File: config.mk
export PLATFORM = ihp-sg13g2
export DESIGN_NAME = dense1_scale_sequencer
export DESIGN_NICKNAME = d
export VERILOG_FILES = /design/src/rtl/dense1_scale_sequencer.sv
export SDC_FILE = /design/constraint.sdc
export NUM_CORES = 1
export LEC_CHECK = 0
export ABC_AREA = 1
export BUFFER_PORTS_ARGS = -buffer_cell sg13g2_buf_2
export CORE_UTILIZATION = 38
export DETAILED_ROUTE_END_ITERATION = 16
export PLACE_DENSITY = 0.53
export REMOVE_ABC_BUFFERS = 1
export SLEW_MARGIN = 0
export SYNTH_ARGS = -nofsm -noshare
export SYNTH_HDL_FRONTEND = slang
export SYNTH_SLANG_ARGS = --single-unit
export TNS_END_PERCENT = 20
File: constraint.sdc
create_clock -name clk -period 5.2 [get_ports clk]
set_input_delay 0.26 -clock clk [delete_from_list [all_inputs] [get_ports clk]]
set_output_delay 0.26 -clock clk [all_outputs]
set_load 0.01 [all_outputs]
File: src/rtl/dense1_scale_sequencer.sv
`default_nettype none
// ============================================================================
// Module   : dense1_scale_sequencer
// Brief    : Per-channel requantization sequencer for a dense layer pass.
//            Each accumulator is multiplied by a ROM scale, then rounded,
//            shifted and ReLU6-clamped to an 8-bit activation.
// Revision : 1.0  initial release
// ============================================================================
module dense1_scale_sequencer #(
    parameter int NUM_CH = 128,
    parameter int ACC_W  = 24,
    parameter int SHIFT  = 8,
    parameter int Q6     = 96
) (
    input  logic             clk,
    input  logic             rst,
    input  logic             start,
    output logic             busy,
    output logic             done,
    input  logic             acc_valid,
    output logic             acc_ready,
    input  logic [ACC_W-1:0] acc_data,
    output logic [7:0]       rom_addr,
    input  logic [7:0]       rom_data,
    output logic             out_valid,
    input  logic             out_ready,
    output logic [7:0]       out_data,
    output logic [6:0]       out_ch,
    output logic             out_last
);

    localparam int CW = $clog2(NUM_CH + 1);
    localparam int PW = ACC_W + 9;

    localparam logic [CW-1:0]        c_num_ch  = CW'(NUM_CH);
    localparam logic [6:0]           c_last_ch = 7'(NUM_CH - 1);
    localparam logic signed [PW-1:0] c_half    = PW'(1) << (SHIFT - 1);
    localparam logic signed [PW-1:0] c_q6      = PW'(Q6);
    localparam logic [7:0]           c_q6_8    = 8'(Q6);

    typedef enum logic [1:0] {
        S_IDLE = 2'd0,
        S_RUN  = 2'd1,
        S_DONE = 2'd2
    } state_t;

    state_t r_state;
    state_t w_state_nxt;

    logic [CW-1:0]    r_ch_cnt;
    logic             r_s1_valid;
    logic [ACC_W-1:0] r_s1_acc;
    logic [7:0]       r_s1_scale;
    logic [6:0]       r_s1_ch;

    logic w_adv;
    logic w_cnt_open;
    logic w_acc_fire;
    logic w_out_fire;

    logic signed [PW-1:0] w_acc_ext;
    logic signed [PW-1:0] w_scale_ext;
    logic signed [PW-1:0] w_prod;
    logic signed [PW-1:0] w_sum;
    logic signed [PW-1:0] w_r;
    logic [7:0]           w_q;

    // The whole two-stage pipeline moves only when the output slot can free up.
    assign w_adv      = !out_valid || out_ready;
    assign w_cnt_open = (r_ch_cnt < c_num_ch);
    assign acc_ready  = (r_state == S_RUN) && w_adv && w_cnt_open;
    assign w_acc_fire = acc_valid && acc_ready;
    assign w_out_fire = out_valid && out_ready;
    assign rom_addr   = w_cnt_open ? 8'(r_ch_cnt) : 8'd0;

    always_ff @(posedge clk) begin
        if (rst) begin
            r_state <= S_IDLE;
        end else begin
            r_state <= w_state_nxt;
        end
    end

    always_comb begin
        w_state_nxt = r_state;
        busy        = 1'b1;
        done        = 1'b0;
        case (r_state)
            S_IDLE: begin
                busy = 1'b0;
                if (start) begin
                    w_state_nxt = S_RUN;
                end
            end
            S_RUN: begin
                if (w_out_fire && out_last) begin
                    w_state_nxt = S_DONE;
                end
            end
            S_DONE: begin
                done        = 1'b1;
                w_state_nxt = S_IDLE;
            end
            default: begin
                w_state_nxt = S_IDLE;
            end
        endcase
    end

    always_ff @(posedge clk) begin
        if (rst) begin
            r_ch_cnt <= '0;
        end else if ((r_state == S_IDLE) && start) begin
            r_ch_cnt <= '0;
        end else if (w_acc_fire) begin
            r_ch_cnt <= r_ch_cnt + 1'b1;
        end
    end

    // Stage 1: accumulator and its scale are captured together with the tag.
    always_ff @(posedge clk) begin
        if (rst) begin
            r_s1_valid <= 1'b0;
            r_s1_acc   <= '0;
            r_s1_scale <= '0;
            r_s1_ch    <= '0;
        end else if (w_adv) begin
            r_s1_valid <= w_acc_fire;
            if (w_acc_fire) begin
                r_s1_acc   <= acc_data;
                r_s1_scale <= rom_data;
                r_s1_ch    <= 7'(r_ch_cnt);
            end
        end
    end

    assign w_acc_ext   = {{9{r_s1_acc[ACC_W-1]}}, r_s1_acc};
    assign w_scale_ext = {{(PW-8){1'b0}}, r_s1_scale};
    assign w_prod      = w_acc_ext * w_scale_ext;
    assign w_sum       = w_prod + c_half;
    assign w_r         = w_sum >>> SHIFT;

    always_comb begin
        w_q = w_r[7:0];
        if (w_r[PW-1] || (w_r == '0)) begin
            w_q = 8'd0;
        end else if (w_r >= c_q6) begin
            w_q = c_q6_8;
        end
    end

    // Stage 2: output register, held while the consumer stalls.
    always_ff @(posedge clk) begin
        if (rst) begin
            out_valid <= 1'b0;
            out_data  <= '0;
            out_ch    <= '0;
            out_last  <= 1'b0;
        end else if (w_adv) begin
            out_valid <= r_s1_valid;
            if (r_s1_valid) begin
                out_data <= w_q;
                out_ch   <= r_s1_ch;
                out_last <= (r_s1_ch == c_last_ch);
            end
        end
    end

endmodule
`default_nettype wire

==> flow_summary.ini, run 1 <==
[final_layout]
instances_no_fill = 1904
finalNetCount = 1929
drive_above_1_share_pct = 9.40
num_antenna_cells = 0
post-route-util_pct = 41.0
syn2layout_area_growth_pct = 6.30

[clock_network]
cts_buffer_depth = 2
cts.htree.levels = 4
clock_latency_ns = 0.30
cts_tree = built
hold_buffers = 0
cts_resized = 0
numClockSinks = 66
cts_inserted_buffers = 17
cts-root-buf = buf_8
clkTransAtPathRegs_ns = 0.03
cts_setup_buffers = 0

[detailed_routing]
vias_per_cell = 5.45
drt-total-wl_um = 40700
dr_total_vias = 10400
avgRoutedWirePerCell_um = 21.4
remaining_drc_errors = 0
detail-route-antenna-nets = 0
drtIter0Drc = 421
dr.pass1.iters = 5

[placement]
numPortBuffers = 62
dp_hpwl_um = 34900
numPlacedInstances = 1873
gp_congestion = 0.528

[setup_path]
max_stage_delay_ns = 0.38
crit_fanout = 8
end_kind = flop
critPathArrivalTime_ns = 4.50
cp_slowest_cell = nand3_1
required_ns = 5.37
reg2reg_depth = 32
cp_common_cell = nand2_2
critical_path_class = flop to flop
cp-start-kind = flop

[sta]
fin_crit_ns = 4.33
drv_slew = 0
setup_viol = 0
rsz0062_at_grt = no
max_slew_margin_pct = 82.5
tns_ns = 0
min_period_over_period_pct = 83.3
drv_fanout = 1
fmax_mhz = 231
hold_slack_ns = 0.150
hold_violations = 0
tightest_slew_ns = 0.439
finClkSkew_ns = 0.00796

[worst_hold_path]
min_path_type = input port to flop
whs_path_depth = 2

[logic_synthesis]
synthesis.yosys.warnings = 1
synthTopCellsByArea = dfrbpq_1, nand2_1, xnor2_1
synth_top_area_share_pct = 16.7
synth_seq_area_share_pct = 16.7
syn_inst = 1753
yosys.area.top_type = dfrbpq_1
syn_area_sq_mm = 0.0194
ys_ff_latch = 66
syn_area_per_cell_sq_um = 11.1
yosys.cell_types.count = 35

[floorplan]
ios = 65
die_w_um = 261
die_h_um = 261
start_util_pct = 38.6
n_tap_cell = 0
die-area_sq_mm = 0.0680
rows = 59
core_sq_mm = 0.0502

[power_and_ir_drop]
swShare_pct = 25.2
ir_drop_v = 0.00238
clockPowerShare_pct = 39.5
p_int_mw = 1.30
p_seq_share_pct = 42.1
comb_power_share_pct = 18.4
p_leak_nw = 1900
power_density_mw_per_mm2 = 84.5
switching_power_mw = 0.438

[grt]
grt_max_degree = 17
first_global_vias = 10500
grt_pass1_wl_um = 64400
grt_antenna_before_repair = 0
grt_usage_pct = 7.96
overflow = 0

[outcome]
status = complete, but fails checks
violations = max-fanout violations

[job]
cap_violations = 0
==> cell usage in the layout (no fill, tap or decap) <==
master and count:
nor2b_1 49, buf_2 62, buf_1 71, nor2_1 142, nor2b_2 3, nand3_1 68, nor3_1 15, and3_1 1
nand3b_1 4, nand2_2 67, a22oi_1 17, nor4_1 3, buf_8 1, inv_1 233, dfrbpq_1 66, nand4_1 6
a221oi_1 2, or4_1 1, tielo 2, tiehi 66, o21ai_1 100, nand2b_1 42, nand2_1 349, a21o_1 31
nand2b_2 4, nor3_2 6, a21oi_2 6, buf_16 16, and2_1 33, inv_2 8, a21oi_1 118, xor2_1 140
nor2_2 6, xnor2_1 166
==> path summary, 6_finish.rpt <==
path                                    start            to  slack, ns
worst max-delay path            r_s1_scale[6]   out_data[1]       0.87
worst min-delay path                      rst     out_valid       0.15
worst max register to register  r_s1_scale[6]   out_data[1]       0.87
worst min register to register   r_s1_acc[19]  r_s1_acc[19]       0.28
==> per-stage QoR <==
step | worst slack (ns) | instance area, sq um | power (mW)
6_report | 0.867 | 20600 | 1.74
5_1_grt | 0.304 | 20600 | 1.82
4_1_cts | 0.856 | 20600 | 1.76
3_5_place_dp | 0.880 | 19800 | 1.06
3_3_place_gp | 0.898 | 19800 | 1.06
2_1_floorplan | 1.69 | 18700 | 0.963
==> routing by layer <==
| metal | track usage [%] | part of all wire (%) | wire, um | vias up |
|---|---|---|---|---|
| Metal1 | - | - | - | 5679 |
| Metal3 | 14.2 | 49 | 19700 | 145 |
| Metal2 | 17.9 | 49 | 20000 | 4555 |
| Metal5 | 0 | 0 | 0 | - |
| Metal4 | 0.0951 | 2.4 | 980 | 0 |
==> worst max-delay path, delay by kind of cell, from the launching register on <==
kind                   cells  cell delay (ns)
AO/OA/AOI/OAI              2             0.18
flip-flops                 1             0.25
XOR/XNOR                   7             1.06
AND/OR/NAND/NOR           20             2.14
buffers and inverters      3             0.56
==> power groups by stage <==
stage	Sequential (mW)	Combinational (mW)	Clock, mW
final	0.732	0.321	0.687
after global routing	0.735	0.361	0.729
after CTS	0.733	0.322	0.704
after detailed placement	0.739	0.321	0
after global placement	0.738	0.319	0
after floorplan	0.747	0.216	0
==> kinds of logic after synthesis <==
kind of cell	Yosys count	share of synthesized area, %
buffers and inverters	306	12.4
other	2	0.0749
flip-flops	66	16.7
AND/OR/NAND/NOR	799	34.1
AO/OA/AOI/OAI	274	13.8
XOR/XNOR	306	22.9
==> final cells by class <==
| class | count | area [sq um] |
|---|---|---|
| inverters | 227 | 1250 |
| clock buffers | 17 | 749 |
| flip-flops and latches | 66 | 3230 |
| clock inverters | 14 | 76.2 |
| fillers | 3403 | 29600 |
| tie cells | 68 | 494 |
| repair buffers | 133 | 1080 |
| multi-input cells | 1379 | 13700 |
==> registers in the layout, summed over array words and instances, names as in the netlist <==
| signal | count |
|---|---|
| out_data | 7 |
| r_s1_valid | 1 |
| r_state | 2 |
| out_ch | 7 |
| r_ch_cnt | 8 |
| r_s1_acc | 24 |
| r_s1_scale | 8 |
| r_s1_ch | 7 |
| out_last | 1 |
| out_valid | 1 |
==> synth_stat cells <==
| cell type | instances |
|---|---|
| a22oi_1 | 17 |
| a21oi_1 | 118 |
| nor3_1 | 15 |
| nand4_1 | 6 |
| tiehi | 1 |
| nor3_2 | 6 |
| nand3b_1 | 4 |
| inv_2 | 8 |
| nor2_1 | 142 |
| nor2_2 | 6 |
| nand3_1 | 68 |
| buf_1 | 26 |
| inv_1 | 219 |
| or4_1 | 1 |
| nor2b_1 | 49 |
| nand2_2 | 67 |
| nand2_1 | 349 |
| a21oi_2 | 6 |
| buf_2 | 18 |
| o21ai_1 | 100 |
| dfrbpq_1 | 66 |
| and3_1 | 1 |
| tielo | 1 |
| nand2b_1 | 42 |
| xor2_1 | 140 |
| buf_16 | 3 |
| nor2b_2 | 3 |
| nand2b_2 | 4 |
| and2_1 | 33 |
| nor4_1 | 3 |
| buf_8 | 23 |
| xnor2_1 | 166 |
| a221oi_1 | 2 |
| a21o_1 | 31 |
| buf_4 | 9 |
(Power assumes the default switching activity.)
==> run 2: changes to the inputs <==
--- a/config.mk
+++ b/config.mk
@@ -5,11 +5,11 @@
 export SDC_FILE = /design/constraint.sdc
 export NUM_CORES = 1
 export LEC_CHECK = 0
-export ABC_AREA = 1
+export ABC_AREA = 0
 export BUFFER_PORTS_ARGS = -buffer_cell sg13g2_buf_2
 export CORE_UTILIZATION = 38
 export DETAILED_ROUTE_END_ITERATION = 16
-export PLACE_DENSITY = 0.53
+export PLACE_DENSITY = 0.52
 export REMOVE_ABC_BUFFERS = 1
 export SLEW_MARGIN = 0
 export SYNTH_ARGS = -nofsm -noshare
==> constraint.sdc (replaced) <==
create_clock -name clk -period 4.5 [get_ports clk]
set_input_delay 0.225 -clock clk [delete_from_list [all_inputs] [get_ports clk]]
set_output_delay 0.225 -clock clk [all_outputs]
set_load 0.01 [all_outputs]
==> run 2 against run 1 <==
Effect of this change: the run still ends with max-fanout violations unresolved; final area increased by 34%; wire length increased by 53%; maximum frequency grew 4.1%; register-to-register slack got worse by 0.53 ns; total power up 8.6%; highest routed layer is now Metal5.
==> flow_summary.ini, run 2 <==
[outcome]
status = complete, but fails checks
violations = max-fanout violations

[logic_synthesis]
yosys.area.top_type = dfrbpq_1
syn_inst = 2429
yosys.cell_types.count = 39
yosysMostFrequentCell = nand2_1
synthTopCellsByArea = dfrbpq_1, nand2_1, xnor2_1
synthFlopType = dfrbpq_1
synth_top_area_share_pct = 11.7
synth_seq_area_share_pct = 11.7
yosys-top-cells-count = nand2_1, o21ai_1, xnor2_1
syn_area_sq_mm = 0.0277
syn_area_per_cell_sq_um = 11.4
synthesis.yosys.warnings = 1
ys_ff_latch = 66

[sta]
tightest_slew_ns = 0.492
max_slew_margin_pct = 80.4
min_period_over_period_pct = 92.5
setup_viol = 0
drv_slew = 0
fmax_mhz = 240
fin_crit_ns = 4.16
finClkSkew_ns = 0.00864
hold_slack_ns = 0.0973
drv_fanout = 1
hold_violations = 0

[final_layout]
layout_common_cells = nand2_1, o21ai_1, xnor2_1
instances_no_fill = 2495
multiInputGateArea_sq_mm = 0.0206
finalNetCount = 2520
largest_register = r_s1_acc
num_antenna_cells = 0
fill_cells = 4874
seqCellArea_sq_mm = 0.00323
post-route-util_pct = 38.1
drive_above_1_share_pct = 5.05
syn2layout_area_growth_pct = -0.589
top_regs = r_s1_acc: 24 flops, r_ch_cnt: 8 flops, r_s1_scale: 8 flops
final_common_cell = nand2_1
largest_reg_flops = 24

[placement]
numPlacedInstances = 2442
dp_hpwl_um = 52600
gp_congestion = 0.536
numPortBuffers = 62

[grt]
grt_antenna_before_repair = 0
first_global_vias = 15700
grt_usage_pct = 8.50
grt_pass1_wl_um = 97300
overflow = 0
grt_max_degree = 17

[setup_path]
critical_path_class = flop to flop
crit_fanout = 8
cp-start-kind = flop
end_kind = flop
required_ns = 4.68
critPathArrivalTime_ns = 4.35

[detailed_routing]
dr_total_vias = 16000
remaining_drc_errors = 0
dr.pass1.iters = 9
vias_per_cell = 6.43
detail-route-antenna-nets = 0
drt-total-wl_um = 62200
avgRoutedWirePerCell_um = 24.9
drtIter0Drc = 915

[floorplan]
ios = 65
n_tap_cell = 0
core_sq_mm = 0.0724
die_h_um = 305
start_util_pct = 38.3
die-area_sq_mm = 0.0932
die_w_um = 305
rows = 71

[clock_network]
cts_tree = built
cts.htree.levels = 4
cts-root-buf = buf_8
cts_inserted_buffers = 17
cts_buffer_depth = 2
numClockSinks = 66
clock_latency_ns = 0.30
hold_buffers = 0
clkTransAtPathRegs_ns = 0.03

[power_and_ir_drop]
ir_drop_v = 0.00264
p_leak_nw = 2880
power_density_mw_per_mm2 = 68.5

[worst_hold_path]
min_path_type = input port to flop

[job]
cap_violations = 0
run 2: cell count changes after synthesis, sizes merged, moves of 60 or more:
cell and change:
buf +228, a22oi +67, inv -178, o21ai +110
mux2 +60, nand4 +75
run 2: area by class of cell:
| type | count | area share, % |
|---|---|---|
| timing repair buffer | 276 | 7.99 |
| multi-input combinational | 2005 | 74.5 |
| clock inverter | 14 | 0.276 |
| sequential | 66 | 11.7 |
| tie | 68 | 1.79 |
| clock buffer | 17 | 2.72 |
| inverter | 49 | 0.973 |
run 2: kinds of logic after synthesis:
kind of cell,Yosys count,share of synthesized area [%]
AOI/OAI and AO/OA,578,21.1
xor gates and xnor gates,278,14.5
buffers and inverters,356,14.2
DFF,66,11.7
muxes,60,3.92
other,2,0.0523
and+or+nand+nor,1089,34.5
run 2: critical path, cell delays in order (launching register included):
cell and delay [ns]:
dfrbpq_1 0.28, buf_4 0.19, buf_2 0.16, buf_2 0.14, nand2_1 0.10, o21ai_1 0.21, xor2_1 0.24, xnor2_1 0.25
a21oi_1 0.12, a221oi_1 0.18, xnor2_1 0.14, nor3_1 0.28, or2_1 0.21, a221oi_1 0.17, or2_1 0.20, nor4_1 0.21
o21ai_1 0.09, o21ai_1 0.18, nand4_1 0.15, nor4_2 0.25, nand4_1 0.16, a21o_1 0.14
run 2: worst paths after layout:
path	slack, ns	cells past startpoint	end	start
max	0.34	21	out_data[5]	r_s1_scale[3]
min	0.1	3	r_s1_acc[18]	acc_data[18]
max reg2reg	0.34	21	out_data[5]	r_s1_scale[3]
min reg2reg	0.28	2	out_data[4]	out_data[4]
run 2: where the power goes:
part | total [mW] | internal [mW] | switching [mW]
registers | 0.826 | 0.812 | 0.0137
logic | 0.270 | 0.0951 | 0.174
clock network | 0.795 | 0.541 | 0.251
total | 1.89 | 1.45 | 0.439
run 2: layer usage:
layer	up-vias	part of all wire (%)	track usage, %	wire [um]
Metal1	8363	-	-	-
Metal2	7311	47	18.7	29400
Metal3	365	49	15.3	30600
Metal4	9	3.5	0.247	2200
Metal5	-	0.058	0	36
run 2: per-stage QoR:
stage                     setup TNS, ns  instance area [sq um]  setup WS [ns]  total power [mW]
final                                 0                  27600          0.339              1.89
after global routing            -0.0259                  27600        -0.0133              1.97
after CTS                             0                  27400          0.243              1.91
after detailed placement              0                  26600          0.246              1.10
after global placement                0                  26600          0.344              1.10
after floorplan                       0                  24600          0.371             0.998
run 2: repair_timing:
action                                  4_1_cts  5_1_grt
resized for setup                             0        1
setup buffers                                 0       22
endpoints found under the setup margin        0        7
==> run 3: changes to the inputs <==
--- a/config.mk
+++ b/config.mk
@@ -5,11 +5,11 @@
 export SDC_FILE = /design/constraint.sdc
 export NUM_CORES = 1
 export LEC_CHECK = 0
-export ABC_AREA = 0
+export ABC_AREA = 1
 export BUFFER_PORTS_ARGS = -buffer_cell sg13g2_buf_2
-export CORE_UTILIZATION = 38
+export CORE_UTILIZATION = 65
 export DETAILED_ROUTE_END_ITERATION = 16
-export PLACE_DENSITY = 0.52
+export PLACE_DENSITY = 0.84
 export REMOVE_ABC_BUFFERS = 1
 export SLEW_MARGIN = 0
 export SYNTH_ARGS = -nofsm -noshare
==> run 3 against run 2 <==
Effect of this change: final area shrank 25%; non-clock buffer count shrank 137; register-to-register slack gained 0.02 ns; total power grew 5.9%; clock power shrank 2%; worst setup slack gained 0.022 ns; utilization grew 32 points; wire length shrank 40%; the run still ends with max-fanout violations unresolved.
==> flow_summary.ini, run 3 (same netlist as run 1, synthesis figures left out) <==
[outcome]
status = complete, but fails checks
violations = max-fanout violations

[setup_path]
critPathLaunch = r_s1_scale[6]
cp-start-kind = flop
reg2reg_slack_ns = 0.36
required_ns = 4.66
crit_fanout = 8
critPathArrivalTime_ns = 4.30
max_stage_delay_ns = 0.25
reg2reg_from = r_s1_scale[6]
critical_path_class = flop to flop
cp_slowest_cell = dfrbpq_1
end_kind = flop

[floorplan]
n_tap_cell = 0
die_h_um = 208
core_sq_mm = 0.0293
die-area_sq_mm = 0.0431
ios = 65
rows = 45
start_util_pct = 66.1
die_w_um = 208

[power_and_ir_drop]
power_density_mw_per_mm2 = 96.9
swShare_pct = 24.7
clockPowerShare_pct = 39.1
switching_power_mw = 0.494
p_leak_nw = 638
p_seq_share_pct = 42.2
p_int_mw = 1.51
ir_drop_v = 0.0126
comb_power_share_pct = 18.7

[clock_network]
clock_latency_ns = 0.30
cts_resized = 0
clkTransAtPathRegs_ns = 0.03
cts_buffer_depth = 2
hold_buffers = 0
cts_inserted_buffers = 17
cts_tree = built
cts.htree.levels = 4
cts_setup_buffers = 0
cts-root-buf = buf_8
numClockSinks = 66

[final_layout]
finalNetCount = 1935
largest_register = r_s1_acc
syn2layout_area_growth_pct = 6.63
final_common_cell = nand2_1
layout_common_cells = nand2_1, inv_1, xnor2_1
multiInputGateArea_sq_mm = 0.0137
largest_reg_flops = 24
drive_above_1_share_pct = 9.63
seqCellArea_sq_mm = 0.00323
fin_area_sq_mm = 0.0207
fill_cells = 1534
num_antenna_cells = 0
top_regs = r_s1_acc: 24 flops, r_ch_cnt: 8 flops, r_s1_scale: 8 flops

[sta]
fmax_mhz = 242
tns_ns = 0
drv_slew = 0
finClkSkew_ns = 0.00509
hold_slack_ns = 0.124
fin_crit_ns = 4.14
drv_fanout = 1
setup_viol = 0
min_period_over_period_pct = 92.0
rsz0062_at_grt = no
tightest_slew_ns = 0.349
hold_violations = 0
max_slew_margin_pct = 86.1

[placement]
dpl_cell_area_sq_mm = 0.0198
gp_congestion = 0.544
dp_hpwl_um = 31300
numPortBuffers = 62

[detailed_routing]
drtIter0Drc = 571
dr.pass1.iters = 5
dr_total_vias = 10600
detail-route-antenna-nets = 0
vias_per_cell = 5.55
top_layer = Metal5
dr_wl_metal4_um = 1600
remaining_drc_errors = 0
drt-total-wl_um = 37600
wl_metal3_um = 17000
wl_metal2_um = 18900
avgRoutedWirePerCell_um = 19.7

[worst_hold_path]
hold_start = rst
min_path_type = input port to flop

[grt]
grt_antenna_before_repair = 0
grt_usage_pct = 11.6
grt_max_degree = 17
overflow = 0
grt_pass1_wl_um = 60100
first_global_vias = 10200

[job]
cap_violations = 0
[run 3: changes by cell type in the layout (fill, tap and decap cells not counted), moves of 56 or more]
cell     previous run  this run
xor2_1             83       140
a22oi_1            84        17
inv_1              62       233
a21oi_1           174       118
nand4_1            81         6
mux2_1             60         0
nand2_2             7        67
buf_1             194        72
o21ai_1           210       100
[run 3: final timing paths]
kind                       to  cells past startpoint
setup reg to reg  out_data[5]                     33
hold / removal     r_s1_ch[0]                      2
hold reg to reg   r_s1_acc[2]                      2
setup / recovery  out_data[5]                     33
[run 3: worst max-delay path: cells and delay by family, from the launching register on]
family / cells / cell delay (ns)
AO/OA/AOI/OAI: 4 / 0.40
XOR/XNOR: 7 / 1.26
buffers and inverters: 5 / 0.55
flip-flops: 1 / 0.25
AND/OR/NAND/NOR: 17 / 1.55
[run 3: stage by stage]
| stage | cells | setup WS [ns] | util, % | power [mW] |
|---|---|---|---|---|
| after detailed placement | 1878 | 0.274 | 67.6 | 1.21 |
| after global routing | 1910 | 0.0616 | 70.5 | 2.08 |
| after CTS | 1909 | 0.264 | 70.4 | 2.00 |
| after global placement | 1878 | 0.447 | 67.6 | 1.20 |
| after floorplan | 1740 | 0.992 | - | 1.11 |
| final | 1910 | 0.362 | 70.5 | 2.00 |
[run 3: power by group through the flow]
stage | clock, mW | sequential [mW] | combinational (mW)
final | 0.782 | 0.846 | 0.374
after global routing | 0.817 | 0.848 | 0.411
after CTS | 0.793 | 0.845 | 0.365
after detailed placement | 0 | 0.852 | 0.362
after global placement | 0 | 0.852 | 0.352
after floorplan | 0 | 0.864 | 0.250
[run 3: layer usage]
layer	global-route usage, %	vias up
Metal5	0	-
Metal4	0.247	10
Metal3	19.4	297
Metal2	27.7	4610
Metal1	-	5691
[run 3: final cells by class]
type,count,area share [%]
clock buffer,17,3.63
clock inverter,14,0.369
inverter,227,6.05
multi-input combinational,1379,66.4
sequential,66,15.6
tie,68,2.39
timing repair buffer,139,5.52
